`config.mk`:
```
export PLATFORM = ihp-sg13g2
export DESIGN_NAME = tetris_pixel_renderer
export DESIGN_NICKNAME = d
export VERILOG_FILES = /design/src/rtl/tetris_video_pkg.sv /design/src/rtl/tetris_board_ram.sv /design/src/rtl/tetris_pixel_renderer.sv
export SDC_FILE = /design/constraint.sdc
export NUM_CORES = 1
export LEC_CHECK = 0
export ABC_AREA = 1
export BUFFER_PORTS_ARGS = -buffer_cell sg13g2_buf_4
export CORE_MARGIN = 20
export CORE_UTILIZATION = 60
export CTS_BUF_LIST = sg13g2_buf_16
export DETAILED_ROUTE_END_ITERATION = 8
export PLACE_DENSITY = 0.8
export REMOVE_ABC_BUFFERS = 1
export SYNTH_ARGS = -nofsm -noshare
export SYNTH_HDL_FRONTEND = slang
export SYNTH_HIERARCHICAL = 1
export SYNTH_SLANG_ARGS = --single-unit
```
`constraint.sdc`:
```
create_clock -name pixclk -period 2.5 [get_ports pixclk]
set_clock_uncertainty 0.1 [all_clocks]
set_input_delay 0.5 -clock pixclk [delete_from_list [all_inputs] [get_ports pixclk]]
set_output_delay 0.5 -clock pixclk [all_outputs]
set_load 0.01 [all_outputs]
```
`src/rtl/tetris_video_pkg.sv`:
```
// Shared board geometry, colour-index type and RGB palette for the Tetris video path.
package tetris_video_pkg;

    localparam int BOARD_COLS  = 10;
    localparam int BOARD_ROWS  = 20;
    localparam int BOARD_CELLS = BOARD_COLS * BOARD_ROWS;
    localparam int COL_W       = 4;
    localparam int ROW_W       = 5;
    localparam int CELL_AW     = 8;

    typedef enum logic [2:0] {
        CLR_EMPTY  = 3'd0,
        CLR_CYAN   = 3'd1,
        CLR_YELLOW = 3'd2,
        CLR_PURPLE = 3'd3,
        CLR_GREEN  = 3'd4,
        CLR_RED    = 3'd5,
        CLR_BLUE   = 3'd6,
        CLR_ORANGE = 3'd7
    } color_idx_t;

    typedef struct packed {
        logic [7:0] r;
        logic [7:0] g;
        logic [7:0] b;
    } rgb_t;

    localparam rgb_t RGB_BLACK = 24'h000000;
    localparam rgb_t BG_RGB    = 24'h111111;
    localparam rgb_t GRID_RGB  = 24'h404040;

    localparam rgb_t PAL_CYAN   = 24'h00FFFF;
    localparam rgb_t PAL_YELLOW = 24'hFFFF00;
    localparam rgb_t PAL_PURPLE = 24'h8000FF;
    localparam rgb_t PAL_GREEN  = 24'h00FF00;
    localparam rgb_t PAL_RED    = 24'hFF0000;
    localparam rgb_t PAL_BLUE   = 24'h0000FF;
    localparam rgb_t PAL_ORANGE = 24'hFF8000;

    function automatic rgb_t palette_lookup(input color_idx_t c);
        rgb_t rgb;
        case (c)
            CLR_CYAN:   rgb = PAL_CYAN;
            CLR_YELLOW: rgb = PAL_YELLOW;
            CLR_PURPLE: rgb = PAL_PURPLE;
            CLR_GREEN:  rgb = PAL_GREEN;
            CLR_RED:    rgb = PAL_RED;
            CLR_BLUE:   rgb = PAL_BLUE;
            CLR_ORANGE: rgb = PAL_ORANGE;
            default:    rgb = RGB_BLACK;
        endcase
        return rgb;
    endfunction

endpackage

```
`src/rtl/tetris_board_ram.sv`:
```
// 10x20 board of colour indices: synchronous write, registered read, asynchronous clear.
module tetris_board_ram
    import tetris_video_pkg::*;
(
    input  logic             clk,
    input  logic             rst_n,
    input  logic             wr_en,
    input  logic [COL_W-1:0] wr_col,
    input  logic [ROW_W-1:0] wr_row,
    input  color_idx_t       wr_color,
    input  logic [COL_W-1:0] rd_col,
    input  logic [ROW_W-1:0] rd_row,
    output color_idx_t       rd_color
);

    color_idx_t         cell_reg [BOARD_CELLS];
    color_idx_t         rd_color_reg;
    logic               wr_ok;
    logic               rd_ok;
    logic [CELL_AW-1:0] wr_idx;
    logic [CELL_AW-1:0] rd_idx;

    // Row-major linear index; out-of-range addresses are rejected before they can alias.
    assign wr_ok  = wr_en && (wr_col < COL_W'(BOARD_COLS)) && (wr_row < ROW_W'(BOARD_ROWS));
    assign rd_ok  = (rd_col < COL_W'(BOARD_COLS)) && (rd_row < ROW_W'(BOARD_ROWS));
    assign wr_idx = CELL_AW'(wr_row) * CELL_AW'(BOARD_COLS) + CELL_AW'(wr_col);
    assign rd_idx = CELL_AW'(rd_row) * CELL_AW'(BOARD_COLS) + CELL_AW'(rd_col);

    always_ff @(posedge clk or negedge rst_n) begin
        if (!rst_n) begin
            for (int i = 0; i < BOARD_CELLS; i++) begin
                cell_reg[i] <= CLR_EMPTY;
            end
        end else if (wr_ok) begin
            cell_reg[wr_idx] <= wr_color;
        end
    end

    // Read samples the pre-write contents, so a same-edge write shows up on the next read.
    always_ff @(posedge clk or negedge rst_n) begin
        if (!rst_n) begin
            rd_color_reg <= CLR_EMPTY;
        end else if (rd_ok) begin
            rd_color_reg <= cell_reg[rd_idx];
        end else begin
            rd_color_reg <= CLR_EMPTY;
        end
    end

    assign rd_color = rd_color_reg;

endmodule

```
`src/rtl/tetris_pixel_renderer.sv`:
```
// Two-stage pixel renderer overlaying the Tetris board on the video stream.
// Define TETRIS_GRID_LINES_EN to draw grid lines on the first row/column of every cell.
module tetris_pixel_renderer
    import tetris_video_pkg::*;
#(
    parameter int ORIGIN_X   = 240,
    parameter int ORIGIN_Y   = 80,
    parameter int CELL_SHIFT = 4
) (
    input  logic       pixclk,
    input  logic       rst_n,
    input  logic       vde_in,
    input  logic [1:0] cd_in,
    input  logic [9:0] x_in,
    input  logic [9:0] y_in,
    input  logic       wr_en,
    input  logic [3:0] wr_col,
    input  logic [4:0] wr_row,
    input  logic [2:0] wr_color,
    output logic       vde_out,
    output logic [1:0] cd_out,
    output logic [7:0] r_out,
    output logic [7:0] g_out,
    output logic [7:0] b_out
);

    // One extra bit keeps the upper bound from wrapping for origins near the raster edge.
    localparam logic [10:0] X_LO = 11'(ORIGIN_X);
    localparam logic [10:0] X_HI = 11'(ORIGIN_X + (BOARD_COLS << CELL_SHIFT));
    localparam logic [10:0] Y_LO = 11'(ORIGIN_Y);
    localparam logic [10:0] Y_HI = 11'(ORIGIN_Y + (BOARD_ROWS << CELL_SHIFT));

    logic [10:0]      x_ext;
    logic [10:0]      y_ext;
    logic [10:0]      dx;
    logic [10:0]      dy;
    logic             in_board_next;
    logic [COL_W-1:0] col_next;
    logic [ROW_W-1:0] row_next;

    logic             vde1_reg;
    logic [1:0]       cd1_reg;
    logic             in_board1_reg;
    logic [COL_W-1:0] col1_reg;
    logic [ROW_W-1:0] row1_reg;

    logic             vde2_reg;
    logic [1:0]       cd2_reg;
    logic             in_board2_reg;

    color_idx_t       cell_color;
    rgb_t             pix_rgb;

    always_comb begin
        x_ext         = {1'b0, x_in};
        y_ext         = {1'b0, y_in};
        dx            = x_ext - X_LO;
        dy            = y_ext - Y_LO;
        in_board_next = (x_ext >= X_LO) && (x_ext < X_HI) &&
                        (y_ext >= Y_LO) && (y_ext < Y_HI);
        col_next      = '0;
        row_next      = '0;
        if (in_board_next) begin
            col_next = COL_W'(dx >> CELL_SHIFT);
            row_next = ROW_W'(dy >> CELL_SHIFT);
        end
    end

    always_ff @(posedge pixclk or negedge rst_n) begin
        if (!rst_n) begin
            vde1_reg      <= 1'b0;
            cd1_reg       <= 2'b00;
            in_board1_reg <= 1'b0;
            col1_reg      <= '0;
            row1_reg      <= '0;
            vde2_reg      <= 1'b0;
            cd2_reg       <= 2'b00;
            in_board2_reg <= 1'b0;
        end else begin
            vde1_reg      <= vde_in;
            cd1_reg       <= cd_in;
            in_board1_reg <= in_board_next;
            col1_reg      <= col_next;
            row1_reg      <= row_next;
            vde2_reg      <= vde1_reg;
            cd2_reg       <= cd1_reg;
            in_board2_reg <= in_board1_reg;
        end
    end

`ifdef TETRIS_GRID_LINES_EN
    logic grid_next;
    logic grid1_reg;
    logic grid2_reg;

    assign grid_next = (dx[CELL_SHIFT-1:0] == '0) || (dy[CELL_SHIFT-1:0] == '0);

    always_ff @(posedge pixclk or negedge rst_n) begin
        if (!rst_n) begin
            grid1_reg <= 1'b0;
            grid2_reg <= 1'b0;
        end else begin
            grid1_reg <= grid_next;
            grid2_reg <= grid1_reg;
        end
    end
`endif

    // The RAM read register is the stage-2 cell lookup, aligned with the *2_reg flags.
    tetris_board_ram u_board_ram (
        .clk      (pixclk),
        .rst_n    (rst_n),
        .wr_en    (wr_en),
        .wr_col   (wr_col),
        .wr_row   (wr_row),
        .wr_color (color_idx_t'(wr_color)),
        .rd_col   (col1_reg),
        .rd_row   (row1_reg),
        .rd_color (cell_color)
    );

    always_comb begin
        pix_rgb = RGB_BLACK;
        if (vde2_reg) begin
            if (!in_board2_reg) begin
                pix_rgb = BG_RGB;
            end else begin
                pix_rgb = palette_lookup(cell_color);
`ifdef TETRIS_GRID_LINES_EN
                if (grid2_reg) begin
                    pix_rgb = GRID_RGB;
                end
`endif
            end
        end
    end

    assign vde_out = vde2_reg;
    assign cd_out  = cd2_reg;
    assign r_out   = pix_rgb.r;
    assign g_out   = pix_rgb.g;
    assign b_out   = pix_rgb.b;

endmodule

```
`ihp-sg13g2_excerpts/config.mk`:
```
# Some lines of ihp-sg13g2/config.mk
# A value set with ?= is a default, which the design's own settings replace.
export DONT_USE_CELLS += \
sg13g2_lgcp_1 \
sg13g2_sighold \
sg13g2_slgcp_1 \
sg13g2_dfrbp_2
export IO_PLACER_V ?= Metal2
export IO_PLACER_H ?= Metal3
export MIN_ROUTING_LAYER    ?= Metal2
export MAX_ROUTING_LAYER    ?= Metal5
```
`ihp-sg13g2_excerpts/tech.lef`:
```
# Some lines of ihp-sg13g2/lef/sg13g2_tech.lef
LAYER Metal2
  TYPE ROUTING ;
  DIRECTION VERTICAL ;
  PITCH 0.48 ;
  WIDTH 0.20 ;
END Metal2
LAYER Metal3
  TYPE ROUTING ;
  DIRECTION HORIZONTAL ;
  PITCH 0.42 ;
  WIDTH 0.20 ;
END Metal3
LAYER Metal4
  TYPE ROUTING ;
  DIRECTION VERTICAL ;
  PITCH 0.48 ;
  WIDTH 0.20 ;
END Metal4
LAYER Metal5
  TYPE ROUTING ;
  DIRECTION HORIZONTAL ;
  PITCH 0.42 ;
  WIDTH 0.20 ;
END Metal5
# Some lines of ihp-sg13g2/lef/sg13g2_stdcell.lef
SITE CoreSite
  CLASS CORE ;
  SIZE 0.48 BY 3.78 ;
END CoreSite
```
`ihp-sg13g2_excerpts/setRC.tcl`:
```
# Some lines of ihp-sg13g2/setRC.tcl
# kohm/um and pF/um, for estimates until the routed wires are extracted.
set_layer_rc -layer Metal2 -resistance 2.53519E-03 -capacitance 1.69121E-04
set_layer_rc -layer Metal3 -resistance 1.54329E-03 -capacitance 1.82832E-04
set_layer_rc -layer Metal4 -resistance 6.31424E-04 -capacitance 1.66454E-04
set_layer_rc -layer Metal5 -resistance 6.84051E-04 -capacitance 8.57431E-05
set_wire_rc -signal -resistance 2.07259E-03 -capacitance 1.73072E-04
set_wire_rc -clock -resistance 2.48603E-03 -capacitance 1.44812E-04
```
`ihp-sg13g2_excerpts/cells.lib`:
```
/* Parts of the Liberty data used for synthesis and timing (excerpt, values as in the source).
   Cells: for some kinds of gate, the type with the most instances after synthesis of the first run.
   It also covers part of the worst setup path after synthesis of the first run. Some of that path's
   arcs have their delay table, in full. Other cells, attributes and tables are omitted. */
/* ihp-sg13g2/lib/sg13g2_stdcell_typ_1p20V_25C.lib */
library (sg13g2_stdcell_typ_1p20V_25C) {
  delay_model : table_lookup;
  capacitive_load_unit (1,pf);
  leakage_power_unit : "1pW";
  time_unit : "1ns";
  voltage_unit : "1V";
  nom_temperature : 25;
  nom_voltage : 1.2;
  operating_conditions (sg13g2_stdcell_typ_1p20V_25C) {
    process : 1;
    temperature : 25;
    voltage : 1.2;
  }
  lu_table_template (TIMING_DELAY_7x7ds1) {
    variable_1 : input_net_transition;
    variable_2 : total_output_net_capacitance;
  }
  cell (sg13g2_buf_16) {
    area : 45.36;
    pin (X) {
      direction : "output";
      function : "A";
      timing () {
        related_pin : "A";
        timing_sense : positive_unate;
        timing_type : combinational;
        cell_rise (TIMING_DELAY_7x7ds1) {
          index_1 ("0.0186, 0.0966, 0.174, 0.3294, 0.6408, 1.263, 2.5074");
          index_2 ("0.001, 0.3744, 0.624, 1.0368, 1.728, 2.88, 4.8");
          values ( \
            "0.0559696, 0.129942, 0.174003, 0.246122, 0.366899, 0.567565, 0.901839", \
            "0.09361, 0.168776, 0.212744, 0.284899, 0.405533, 0.606663, 0.940961", \
            "0.118026, 0.195208, 0.238981, 0.311206, 0.431669, 0.632459, 0.966917", \
            "0.153532, 0.234971, 0.278392, 0.350112, 0.470125, 0.670778, 1.00496", \
            "0.20233, 0.294003, 0.336776, 0.408536, 0.527923, 0.72739, 1.06152", \
            "0.267844, 0.375442, 0.419163, 0.490642, 0.60992, 0.808407, 1.14129", \
            "0.357741, 0.487835, 0.534002, 0.609052, 0.728364, 0.926306, 1.25873" \
          );
        }
      }
    }
    pin (A) {
      direction : "input";
      capacitance : 0.0170499;
    }
  }
  cell (sg13g2_dfrbpq_1) {
    area : 48.9888;
    cell_leakage_power : 510.516;
    pin (Q) {
      direction : "output";
      function : "IQ";
    }
    pin (CLK) {
      direction : "input";
      capacitance : 0.00276968;
    }
    pin (D) {
      direction : "input";
      capacitance : 0.00141962;
    }
    pin (RESET_B) {
      direction : "input";
      capacitance : 0.00508666;
    }
    ff (IQ,IQN) {
      clear : "RESET_B'";
      clocked_on : "CLK";
      next_state : "D";
    }
  }
  cell (sg13g2_inv_1) {
    area : 5.4432;
    cell_leakage_power : 63.0032;
    pin (Y) {
      direction : "output";
      function : "!(A)";
    }
    pin (A) {
      direction : "input";
      capacitance : 0.00286745;
    }
  }
  cell (sg13g2_nand2_1) {
    area : 7.2576;
    cell_leakage_power : 81.2456;
    pin (Y) {
      direction : "output";
      function : "!(A*B)";
      timing () {
        related_pin : "B";
        timing_sense : negative_unate;
        timing_type : combinational;
        cell_rise (TIMING_DELAY_7x7ds1) {
          index_1 ("0.0186, 0.0966, 0.174, 0.3294, 0.6408, 1.263, 2.5074");
          index_2 ("0.001, 0.0234, 0.039, 0.0648, 0.108, 0.18, 0.3");
          values ( \
            "0.0264791, 0.090237, 0.133536, 0.204924, 0.324401, 0.523744, 0.855106", \
            "0.0522366, 0.133473, 0.178013, 0.249646, 0.36911, 0.568743, 0.899858", \
            "0.0659379, 0.1681, 0.217453, 0.29175, 0.411651, 0.610547, 0.942475", \
            "0.0840519, 0.222351, 0.284003, 0.369849, 0.497313, 0.699015, 1.03054", \
            "0.106256, 0.301444, 0.384298, 0.495999, 0.649235, 0.869541, 1.20945", \
            "0.131124, 0.403961, 0.522651, 0.673976, 0.877915, 1.15026, 1.53505", \
            "0.154918, 0.530652, 0.699457, 0.919187, 1.20134, 1.57142, 2.06205" \
          );
        }
      }
    }
    pin (A) {
      direction : "input";
      capacitance : 0.00288593;
    }
    pin (B) {
      direction : "input";
      capacitance : 0.00297812;
    }
  }
  cell (sg13g2_o21ai_1) {
    area : 9.072;
    cell_leakage_power : 126.64;
    pin (Y) {
      direction : "output";
      function : "!((A1+A2)*B1)";
    }
    pin (A1) {
      direction : "input";
      capacitance : 0.00337155;
    }
    pin (A2) {
      direction : "input";
      capacitance : 0.0033406;
    }
    pin (B1) {
      direction : "input";
      capacitance : 0.00320963;
    }
  }
}
```
The excerpt's cells in the synthesized netlist of the first run
- cells by type (cell type ; count ; total area (µm²)):
    nand2_1 ; 1728 ; 12541.1
    dfrbpq_1 ; 620 ; 30373.1
    o21ai_1 ; 601 ; 5452.3
    inv_1 ; 207 ; 1126.7
    buf_16 ; 9 ; 408.2
    types not in the excerpt (22) ; 1286 ; 13105.4
    all cells ; 4451 ; 63006.9

Slew, load and delay along the worst setup path after synthesis of the first run
Ideal clock, no wire load.
- kind: input to register
- input arrival: 0.5000 ns
- arc by arc (cell type ; timing arc ; transitions ; input slew (ns) ; load (pF) ; cell delay (ns) ; arrival at the output (ns)):
    buf_8 ; A to X ; fall to fall ; 0.0000 ; 0.0170 ; 0.0598 ; 0.5598
    xnor2_1 ; A to Y ; fall to rise ; 0.0214 ; 0.0081 ; 0.0973 ; 0.6571
    xnor2_1 ; B to Y ; rise to rise ; 0.0970 ; 0.0110 ; 0.1383 ; 0.7954
    a21oi_2 ; A1 to Y ; rise to fall ; 0.1278 ; 0.0105 ; 0.0955 ; 0.8908
    nor2_2 ; B to Y ; fall to rise ; 0.0674 ; 0.0139 ; 0.0880 ; 0.9789
    nand3_1 ; A to Y ; rise to fall ; 0.0814 ; 0.0056 ; 0.0942 ; 1.0731
    xnor2_1 ; A to Y ; fall to rise ; 0.0798 ; 0.0115 ; 0.1394 ; 1.2125
    nor2b_2 ; B_N to Y ; rise to rise ; 0.1293 ; 0.0087 ; 0.1501 ; 1.3627
    buf_8 ; A to X ; rise to rise ; 0.0562 ; 0.0435 ; 0.0908 ; 1.4535
    buf_16 ; A to X ; rise to rise ; 0.0364 ; 0.1013 ; 0.0845 ; 1.5380
    buf_16 ; A to X ; rise to rise ; 0.0395 ; 0.0871 ; 0.0832 ; 1.6212
    buf_8 ; A to X ; rise to rise ; 0.0362 ; 0.0290 ; 0.0754 ; 1.6966
    nand4_1 ; A to Y ; rise to fall ; 0.0287 ; 0.0029 ; 0.0755 ; 1.7721
    nand2_1 ; B to Y ; fall to rise ; 0.0831 ; 0.0014 ; 0.0492 ; 1.8213
- arrival: 1.8213 ns
- data required time: 2.2802 ns
- setup slack: 0.4589 ns

==> results of run 1 <==
-- cell usage after synthesis, drive strengths merged --
| cell | n |
|---|---|
| a21oi | 138 |
| and2 | 5 |
| and3 | 1 |
| buf | 434 |
| dfrbpq | 620 |
| inv | 208 |
| mux2 | 1 |
| nand2 | 1800 |
| nand2b | 34 |
| nand3 | 218 |
| nand3b | 1 |
| nand4 | 192 |
| nor2 | 81 |
| nor2b | 74 |
| nor3 | 9 |
| o21ai | 601 |
| xnor2 | 21 |
| xor2 | 13 |
-- power breakdown --
group          switching, mW  internal [mW]
Sequential             0.221           14.3
Clock                   2.90           5.64
Combinational           1.57          0.810
-- cells in the final DEF, fill, tap and decap left out, types with 9 or more instances in the layout --
master           count
sg13g2_nor2_1       75
sg13g2_nor2b_1      71
sg13g2_nand2b_1     34
sg13g2_nand3_1     218
sg13g2_nand2_1    1728
sg13g2_inv_1       207
sg13g2_buf_8        34
sg13g2_a21oi_1     133
sg13g2_xor2_1       13
sg13g2_buf_4        72
sg13g2_nand4_1     192
sg13g2_nand2_2      72
sg13g2_nor3_1        9
sg13g2_dfrbpq_1    620
sg13g2_buf_16       97
sg13g2_buf_2        96
sg13g2_buf_1       553
sg13g2_xnor2_1      21
sg13g2_o21ai_1     601
-- stage by stage --
step / utilization [%] / instances
2_1_floorplan: - / 4017
3_3_place_gp: 62.2 / 4769
3_5_place_dp: 62.2 / 4772
4_1_cts: 66.4 / 4870
5_1_grt: 66.4 / 4870
6_report: 66.4 / 4870
-- worst max-delay path: stages (launching register included) --
cell and delay [ns]:
sg13g2_dfrbpq_1 0.26, sg13g2_xor2_1 0.22, sg13g2_buf_8 0.15, sg13g2_buf_8 0.10
sg13g2_buf_1 0.20, sg13g2_buf_1 0.20, sg13g2_nand2_1 0.08, sg13g2_nand2_1 0.06
sg13g2_nand2_1 0.05, sg13g2_nand2_1 0.05, sg13g2_nand2_1 0.05, sg13g2_nand3_1 0.12
sg13g2_nand3_1 0.10, sg13g2_nand3_1 0.07, sg13g2_nand3_1 0.12, sg13g2_a21oi_1 0.11
sg13g2_buf_2 0.12
-- kinds of logic after synthesis --
| family | count (synthesis) | share of synthesized area, % |
|---|---|---|
| and+or+nand+nor | 2415 | 30.4 |
| AOI/OAI and AO/OA | 739 | 10.7 |
| buffers and inverters | 642 | 9.91 |
| DFF | 620 | 48.2 |
| xor gates and xnor gates | 34 | 0.783 |
| muxes | 1 | 0.0288 |
-- routing by layer --
metal   vias up  global-route usage, %  routed length, um
Metal1    15708                      -                  -
Metal2    13986                   29.9              61100
Metal3     1230                   19.7              56200
Metal4       21                  0.543               9180
Metal5        -                 0.0591                308
-- final timing paths --
path / start / endpoint / depth (start not counted)
worst max-delay path: row1_reg[0] / u_board_ram/rd_color[1] / 16
worst min-delay path: cd1_reg[0] / cd_out[0] / 0
worst max register to register: row1_reg[0] / u_board_ram/rd_color[1] / 16
worst min register to register: cd1_reg[0] / cd_out[0] / 0
max in group asynchronous: rst_n / u_board_ram/cell_reg[595] / 4
min in group asynchronous: rst_n / u_board_ram/cell_reg[275] / 2
-- layout make-up --
class	count	area [um2]	area share, %
Sequential cell	620	30400	44.0
Multi-Input combinational cell	3189	26400	38.2
Timing Repair Buffer	755	6730	9.75
Clock buffer	97	4400	6.37
Inverter	208	1130	1.64
Clock inverter	1	10.9	0.0158
==> impl_summary.md, run 1 <==
Worst setup path
The register-to-register setup slack is a little over 0.2 ns. The required time of the worst setup path is 2.61 ns. Of all nets on the critical path, the largest fanout is 8. The endpoint kind of the worst setup timing path is a register. STA classifies the critical path startpoint as a register. By startpoint and endpoint, the worst setup path is classified as register to register. The worst path arrival time is around 2.4 ns.

Timing
The final critical-path share of the clock period is 91.8%. The clock period could shrink to 2.29 ns. Measured against its own limit, the worst slew margin works out to 83.8%. Based on the critical path, the design can be clocked at up to roughly 440 MHz. The tightest hold path in the finished design has a slack of around 0.091 ns.

The transition time at the pin with the least slew margin is about 0.41 ns. The post-route worst setup slack is approximately 0.2 ns. The hold violation count in the final report is 0. Setup repair after global routing left no endpoint under its margin. The max-fanout violation count is 1. Setup violations remaining at the end of the flow were counted as 0. The final count of pins violating max slew was 0.

Summed over all failing endpoints, the final setup total negative slack is 0 ns.

Global route
The initial antenna violation count came to 0. The total overflow left after global routing is 0. The overall global routing resource usage is around an eighth. Entering global routing, the biggest net connects 17 pins.

The first-pass GRT wire length is a little under 200000 um. The via count of the first global-routing pass came to about 29000.

Synth
The number of instances in the synthesized netlist is 4451. Counting flops and latches in the post-synthesis netlist gives 620. Yosys attributes the largest share of cell area to sg13g2_dfrbpq_1, sg13g2_nand2_1, sg13g2_o21ai_1. The cell area after synthesis is 63000 um2. The synthesized design devotes to its leading area cell type 48.2% of total area. For this run, the number of Yosys warnings is 4. Synthesis instantiated 27 different standard cells from the library. The synthesized area per cell is roughly 14 um2. The largest total area in the synthesized netlist belongs to sg13g2_dfrbpq_1. Summing the sequential cell areas from Yosys gives between 40 and 50% of the chip area.

Clock network
TritonCTS created 95 clock buffers. In this run, post-CTS hold repair placed 0 buffers. In this run the clock root is driven by a sg13g2_buf_16. The CTS H-tree depth is 4. The clock tree from TritonCTS is built. After clock tree synthesis, the clock-pin slew on the worst setup and hold paths is roughly 0.020 ns. The post-CTS setup buffer count is 0. The number of clock sinks is 620. The clock latency of the later-clocked register in the worst-skew pair is 0.34 ns. The clock passes through at most 3 buffers.

The number of resized instances in the post-cts repair step is 0.

Detailed routing
Detailed routing inserted a total of about 31000 vias. The count of nets left with antenna violations once routing finished came out at 0. In the routed layout, each cell is associated on average with a via count of about 6.4. The violation count after the first detailed-route iteration is between 1500 and 2000. The detailed-route wire length is 127000 um.

The remaining design rule violation count is 0. The first detailed-routing pass ran for 5 iterations. After detailed routing, the average wire length per cell comes to between 20 and 30 um.

Placement
The final weighted congestion in routability-driven placement is approximately 0.52. During placement, the flow inserted port buffers numbering 56. The placed instances occupy a cell area of 64600 um2. The post-DP HPWL is ~95000 um.

The post-placement worst setup slack is -0.0179 ns.

Run
Max-cap violations in this run came to 0.

Floorplan
The floorplan has between 80 and 90 rows. The die footprint is 133000 um2. 65 I/O pins were placed. Measured along the x axis, the die boundary spans roughly 360 um. The well tap count is 0. For this configuration, the core starts out at a cell density of approximately three fifths. The standard cell core area is 104000 um2. The die is about 360 um tall.

Finish
The finished cells cover 69000 um2. The area growth from synthesis to layout is 9.57%. The number of antenna diodes in the final layout is 0. Cells with a size suffix above 1 make up slightly below 8% of the layout.

Counting the fill cells in the layout gives between 5000 and 6000. The number of nets in the layout is about 4900. The register with the most flip-flops in the layout has 600 of them.

Pwr
The worst-case IR drop observed on VDD is 11.6 mV. The leakage dissipation is 2580 nW. The power density normalized to cell area is roughly 370 nW/um2.

The total power after layout is around 25 mW.

Status
The run finished, with violations left. The checks that failed: max-fanout violations.

Worst hold path
The worst hold path belongs to the class register to register.
Power figures use the tool's default switching activity.
==> run 2, diff against run 1 <==
- CORE_UTILIZATION: 60 -> 40
- PLACE_DENSITY: 0.8 -> default
==> impl_summary.md, run 2 (synthesized netlist as in run 1, its figures left out) <==
Status
The flow ran to the end, but the final reports show violations. The checks that failed: max-fanout violations.

Finish
Summing all flip-flop and latch instances after layout gives 30400 um2. Excluding fillers, the count of instances in the completed layout stands at about 4900. The fill cell instance count of the final layout is between 9000 and 10000.

The area taken by multi-input logic gates is around 26000 um2. The count of inserted antenna diode cells is 0. The number of nets in the layout is 4889. The final instance area is 69200 um2. The flip-flop count of the largest register after layout is 600. The area added between synthesis and finish is 9.82%. Cells with a size suffix above 1 make up a little over 8% of the layout. The leading cell type in the layout, fill and taps excluded is sg13g2_nand2_1. Leaving out fill and tap cells, the most frequent cells in the layout are sg13g2_nand2_1, sg13g2_dfrbpq_1, sg13g2_o21ai_1, sg13g2_buf_1, sg13g2_nand3_1.

Floorplan
For this configuration, the core starts out at a cell density of roughly 40%. The floorplan has approximately 100 rows. The floorplan step defined a die boundary enclosing about 190000 um2.

The standard cell core area is 156000 um2. The vertical die dimension is approximately 440 um. Pin placement for this block handled 65 I/O pins. From left edge to right edge, the die measures ~440 um. The flow inserted 0 tap cells.

Timing
The max-fanout violation count came to 1. For the finished layout, the period the worst path requires is roughly 2.4 ns. After layout, the worst path uses 94.1% of the clock period. The worst slack on hold paths is ~0.093 ns.

The setup TNS is 0 ns. The number of failing setup endpoints in the final timing report is 0. Setup repair after global routing left no endpoint under its margin. The highest achievable clock rate is approximately 430 MHz. The transition time at the pin with the least slew margin is between 0.4 and 0.5 ns. The hold violation count in the final report is 0. The final count of pins violating max slew is 0. Measured against its own limit, the worst slew margin works out to between 80% and 90%.

Global route
The first global-routing pass estimated around 200000 um of wire. The total overflow left after global routing is 0. Entering global routing, the biggest net connects 17 pins. The via count of the first global-routing pass is 29582. The overall global routing resource usage is a little under 9%. The initial antenna violation count is 0.

Clock network
Buffers inserted during clock tree synthesis total between 90 and 100. The library cell used as clock root buffer is sg13g2_buf_16. The buffer levels on the longest clock path is 3. The clock latency of the later-clocked register in the worst-skew pair is roughly 0.37 ns.

The clock tree from TritonCTS is built. The number of resized instances in the post-cts repair step is 0. The CTS H-tree depth is 4.

After clock tree synthesis, the clock-pin slew on the worst setup and hold paths is 0.03 ns. The post-CTS setup buffer count is 0. The number of clock sinks is between 600 and 700.

Detailed routing
The first-pass detailed-route iteration total is 5. The detailed-route wire length is about 130000 um. The post-detailed-route via-to-cell ratio is around 6.2.

The number of nets still failing antenna checks after routing is 0. Dividing the detail-routed wire length by the instance count gives roughly 27 um. The remaining design rule violation count is 0.

The violation count after the first detailed-route iteration is around 1600. The total number of vias is 30097.

Worst setup path
The slowest library cell on the worst path is sg13g2_dfrbpq_1. The startpoint of the most critical register-to-register path is col1_reg[0]. The capture point of the worst reg-to-reg path is u_board_ram/rd_color[1]. The required time of the worst setup path is 2.61 ns.

STA puts the critical path data arrival time at ~2.5 ns. The signal on the critical path passes through buf_2, buf_8, buf_1, buf_2, buf_2, nand2_1, o21ai_1, nor2_1, a21oi_1, nand2_1, nand2_1, nand2_1, nand3_1, nand3_1, nand3_1, nand3_1, a21oi_1. The largest fanout on the critical path is 8.

The register-to-register setup slack is ~0.15 ns. The endpoint kind of the worst setup timing path is a register. The highest cell delay on the worst timing path is roughly 0.37 ns. The kind of launch point of the worst setup path is a register. The depth of the worst register-to-register path is 17. The category of the critical setup timing path is register to register.

Run
Max-cap violations in this run came to 0.

Pwr
Across the VDD grid, the largest voltage drop is about 16 mV. The share of total power consumed by net switching is 18.5%. The share of total power in the clock network is around a third.

The logic gate share of total power is about a tenth. The fraction of power consumed by sequential logic is a little under three fifths. The internal portion of the total power is 20.8 mW. For this design the static power due to leakage is around 5800 nW. Power spread over the standard cell area amounts to ~370 nW/um2.

The power dissipated by switching net loads is between 4 and 5 mW.

Placement
In this run the tool buffered the top-level ports with 56 buffer cells. Routability-driven placement finished with a final weighted congestion of roughly 0.53. The post-DP HPWL is just over 100000 um. The number of instances in the placed design is approximately 4800. The placed instance area is about 65000 um2.

Worst hold path
The class of the most critical hold timing path is register to register. The worst hold path begins at cd1_reg[0]. The end point of the worst hold path is cd_out[0].

The cell depth of the worst hold path is 0.
[run 2: cell count changes in the layout (fill, tap and decap cells not counted), sizes merged]
cell / change
buf: -21
dlygate4sd3: +3
[run 2: metal layers]
layer   up-vias  global-route usage [%]  share of wire [%]  routed length, um
Metal5        -                       0              0.061                 80
Metal4       11                   0.292                4.1               5410
Metal3      675                    15.0                 47              61300
Metal2    13791                    20.6                 49              65000
Metal1    15620                       -                  -                  -
[run 2: layout make-up]
| cell class | count | area share (%) |
|---|---|---|
| sequential | 620 | 43.9 |
| multi-input combinational | 3189 | 38.1 |
| timing repair buffer | 737 | 9.95 |
| clock buffer | 97 | 6.36 |
| inverter | 208 | 1.64 |
| clock inverter | 1 | 0.0157 |
[run 2: through the flow]
stage	setup slack, ns	utilization [%]	power, mW
after global routing	0.0223	44.4	26.3
after global placement	-0.00246	41.5	17.0
after CTS	0.128	44.4	25.6
final	0.148	44.4	25.5
after detailed placement	-0.0609	41.5	17.0
after floorplan	-6.42	-	15.8
[run 2: power groups by stage]
stage / registers [mW] / clock network [mW] / logic, mW
3_5_place_dp: 14.7 / 0 / 2.36
4_1_cts: 14.5 / 8.67 / 2.37
3_3_place_gp: 14.6 / 0 / 2.32
6_report: 14.5 / 8.60 / 2.39
2_1_floorplan: 14.6 / 0 / 1.17
5_1_grt: 14.6 / 9.04 / 2.65
[run 2: timing repair]
| action | CTS | global route |
|---|---|---|
| setup endpoints to repair | 0 | 0 |
| endpoints found under the hold margin | 0 | 3 |
| hold buffers | 0 | 3 |
[run 2: how the worst max path moves through the flow]
stage                start                        to  slack, ns  cells after the start
2_1_floorplan  col1_reg[0]   u_board_ram/rd_color[0]      -6.42                     15
3_3_place_gp     wr_row[0]  u_board_ram/cell_reg[75]     -0.002                     12
3_5_place_dp     wr_row[0]  u_board_ram/cell_reg[77]      -0.06                     12
4_1_cts        col1_reg[0]   u_board_ram/rd_color[1]       0.13                     17
5_1_grt        col1_reg[0]   u_board_ram/rd_color[0]       0.02                     16
6_report       col1_reg[0]   u_board_ram/rd_color[1]       0.15                     17
[run 2: worst max-delay path: cells and delay by family (launching register included)]
| family | cells | cell delay (ns) |
|---|---|---|
| AO/OA/AOI/OAI | 3 | 0.24 |
| buffers and inverters | 5 | 0.84 |
| flip-flops | 1 | 0.37 |
| AND/OR/NAND/NOR | 9 | 0.66 |
==> run 3, diff against run 2 <==
- SYNTH_HIERARCHICAL: 1 -> default
- clock period: 2.5 -> 2.85 ns (I/O delays scaled with it)
==> impl_summary.md, run 3 <==
Global route
The via count of the first global-routing pass is between 30000 and 40000. The initial antenna violation count is 0. After global routing the overflow that remains totals 0. Entering global routing, the biggest net connects 17 pins.

The overall global routing resource usage is roughly 9.1%. The first global-routing pass estimated around 220000 um of wire.

Floorplan
The cell row count is 108. The count of boundary I/O pins is 65. The well tap count is 0. The horizontal die dimension is 452 um.

The floorplan step defined a die boundary enclosing roughly 200000 um2. The standard cell core area is approximately 170000 um2. The initial utilization of the core area, before any placement, comes to approximately two fifths. The vertical die dimension is between 400 and 500 um.

Detailed routing
In this run the remaining antenna-violating nets after routing total 0. The first-pass detailed-route iteration total is 5. The remaining design rule violation count is 0. The detailed router placed between 30000 and 40000 vias in this run. For this block, the routed nets add up to between 100000 and 150000 um of wire. After detailed routing, the average wire length per cell comes to around 26 um. The detailed router finished its first iteration with 1817 violations. Dividing the detail-routed via count by the number of cells gives just over 6.

Pwr
The maximum vdd drop is 29.1 mV. The clock network is responsible for around a third of the overall power. The internal power of the cells totals between 15 and 20 mW.

The logic gate share of total power is a little over a tenth. The leakage dissipation is approximately 6200 nW. In this run the power density over the cells is slightly above 300 nW/um2. The share of total power dissipated in sequential elements is around 56%. The total power after layout is 22.5 mW. In this run switching power makes up 19.5% of total power. The analysis attributes to net switching a power of between 4 and 5 mW.

Worst setup path
The critical path startpoint is col1_reg[0]. The largest fanout on the critical path is 8. The worst setup path is of the register to register kind. The worst setup path is captured at a register.

Following the worst setup path forward leads to its endpoint at u_board_ram.rd_color[0]. Data arrives at the worst endpoint at between 2 and 2.5 ns. The register-to-register setup slack is approximately 0.5 ns. The startpoint identified for the worst register-to-register timing path is col1_reg[0]. For the worst setup path, the data required time is between 2 and 3 ns. The endpoint identified for the worst register-to-register timing path is u_board_ram.rd_color[0].

The kind of launch point of the worst setup path is a register. The worst register-to-register path has a depth of 16.

Finish
Leaving out fill and tap cells, the most frequent cells in the layout are sg13g2_nand2_1, sg13g2_buf_1, sg13g2_dfrbpq_1, sg13g2_nand4_1, sg13g2_nand3_1. The library cell used most frequently in the layout, excluding fill and tap cells, is sg13g2_nand2_1. The number of nets in the layout is ~5600. Relative to the synthesized area, the layout overhead comes to 9.03%. The fraction of final layout cells sized beyond drive strength 1 is between 5 and 6%. The register with the most flip-flops in the layout has 600 of them.

Counting the fill cells in the layout gives 10435. The number of antenna diodes in the final layout is 0. The sequential cells in the finished layout cover a total of 30400 um2. The area taken by multi-input logic gates is 30100 um2. Summing all non-filler instances in the final layout gives an area of 74100 um2.

Timing
Setup violations remaining at the end of the flow were counted as 0. The highest achievable clock rate is about 430 MHz. The hold violation count in the final report was 0. On the final layout, the worst hold slack is 0.0922 ns. The transition time at the pin with the least slew margin is ~0.53 ns. The max-fanout violation count is 1.

In this run the tightest slew margin relative to its limit is 78.7%. Setup repair after global routing left no endpoint under its margin. The final critical-path share of the clock period is between 80% and 90%.

The smallest clock period supported by the final layout is computed as about 2.3 ns. The final count of pins violating max slew was 0.

Synth
The cell area after synthesis is a little under 70000 um2. Synthesis handed over a netlist of roughly 5000 instances. The complex-gate fraction of the synthesized area is between 3 and 4%. The commonest cells after synthesis are sg13g2_nand2_1, sg13g2_dfrbpq_1, sg13g2_nand4_1.

By area, the combinational part of the netlist is dominated by simple AND/OR/NAND/NOR gates. After synthesis the netlist holds a flip-flop and latch count of 620. The top cell type's share of synthesized area is approximately 45%.

The post-synthesis xor/xnor area fraction is less than 1%. Each instance of the synthesized netlist takes up on average 13.6 um2. Yosys attributes the largest share of cell area to sg13g2_dfrbpq_1, sg13g2_nand2_1, sg13g2_nand4_1. By instance count, the leading cell after synthesis is sg13g2_nand2_1. Among all flip-flop cells after synthesis, the most frequent one is sg13g2_dfrbpq_1. The synthesized design spends more area on one cell type than any other, namely sg13g2_dfrbpq_1. Of the total synthesized cell area, the portion taken by AND, OR, NAND and NOR gates is between 40 and 50%. The portion of netlist area occupied by mux cells is less than 1%.

The fraction of the yosys area taken by sequential cells is ~45%. The number of unique standard cell types used by synthesis is 29. For this run, the number of Yosys warnings is 1.

Placement
The placed instance area is around 70000 um2. Summed over all nets, the half-perimeter wirelength after detailed placement is about 110000 um. The congestion estimate from routability-driven global placement came to around 0.5. The port buffer count is 56.

Clock network
The clock transition time at the flip-flop clock pins of the worst setup and hold paths is roughly 0.020 ns. TritonCTS created 95 clock buffers. The post-CTS setup buffer count is 0.

The number of resized instances in the post-cts repair step is 0. CTS built an H-tree with a depth of 4. The number of hold buffers added after cts is 0.

The buffer levels on the longest clock path is 3. For the worst-skew pair, the clock arrives at the later sink with an insertion delay of about 0.35 ns. The number of clock sinks is between 600 and 700.

The library cell used as clock root buffer is sg13g2_buf_16. TritonCTS built the clock tree.

Status
The flow ran to the end, but the final reports show violations. The checks that failed: max-fanout violations.

Run
The reported max-cap violation count is 0.

Worst hold path
The worst hold path belongs to the class register to register.
## run 3: metrics by stage
step | cells | util, % | worst slack, ns | TNS (ns)
finish | 5543 | 44.1 | 0.503 | 0
floorplan | 4519 | - | -6.11 | -1269.29
global route | 5543 | 44.1 | 0.242 | 0
detailed placement | 5445 | 41.5 | 0.225 | 0
CTS | 5543 | 44.1 | 0.495 | 0
global placement | 5445 | 41.5 | 0.257 | 0
## run 3: kinds of logic after synthesis
logic type,Yosys count
DFF,620
xor gates and xnor gates,27
muxes,15
AOI/OAI and AO/OA,233
buffers and inverters,714
and+or+nand+nor,3406
## run 3: critical path, stage by stage, from the launching register on
cell             delay [ns]
sg13g2_dfrbpq_1        0.30
sg13g2_buf_1           0.20
sg13g2_buf_1           0.20
sg13g2_buf_1           0.21
sg13g2_buf_1           0.20
sg13g2_nand2_1         0.08
sg13g2_o21ai_1         0.05
sg13g2_nand2_1         0.06
sg13g2_nand2_1         0.07
sg13g2_nand2_1         0.06
sg13g2_nand2_1         0.05
sg13g2_nand2_1         0.05
sg13g2_nand3_1         0.05
sg13g2_nand3_1         0.09
sg13g2_nand3_1         0.13
sg13g2_a21oi_1         0.09
sg13g2_nor2_1          0.19
## run 3: worst min path at each step
stage	startpoint	to	slack (ns)	depth (start not counted)
floorplan	cd1_reg[0]	cd_out[0]	0.08	0
global placement	cd1_reg[1]	cd_out[1]	0.09	0
detailed placement	cd1_reg[0]	cd_out[0]	0.09	0
CTS	cd1_reg[0]	cd_out[0]	0.09	0
global route	cd1_reg[0]	cd_out[0]	0.09	0
finish	cd1_reg[0]	cd_out[0]	0.09	0
## run 3: final cells by class
type / instances / share of cell area [%]
multi-input cells: 3681 / 40.6
repair buffers: 926 / 10.9
clock buffers: 97 / 5.93
inverters: 218 / 1.60
flip-flops and latches: 620 / 41.0
clock inverters: 1 / 0.0147
## run 3: power groups by stage
stage	clock (mW)	combinational, mW	sequential, mW
4_1_cts	7.64	2.33	12.6
5_1_grt	7.95	2.60	12.6
2_1_floorplan	0	1.03	12.7
3_3_place_gp	0	2.28	12.7
6_report	7.59	2.35	12.6
3_5_place_dp	0	2.32	12.7
## run 3: routing by layer
layer / up-vias / wire length (um) / global-route usage [%]
Metal1: 17804 / - / -
Metal2: 15579 / 71300 / 21.1
Metal3: 828 / 67800 / 15.5
Metal4: 6 / 6370 / 0.387
Metal5: - / 29 / 0
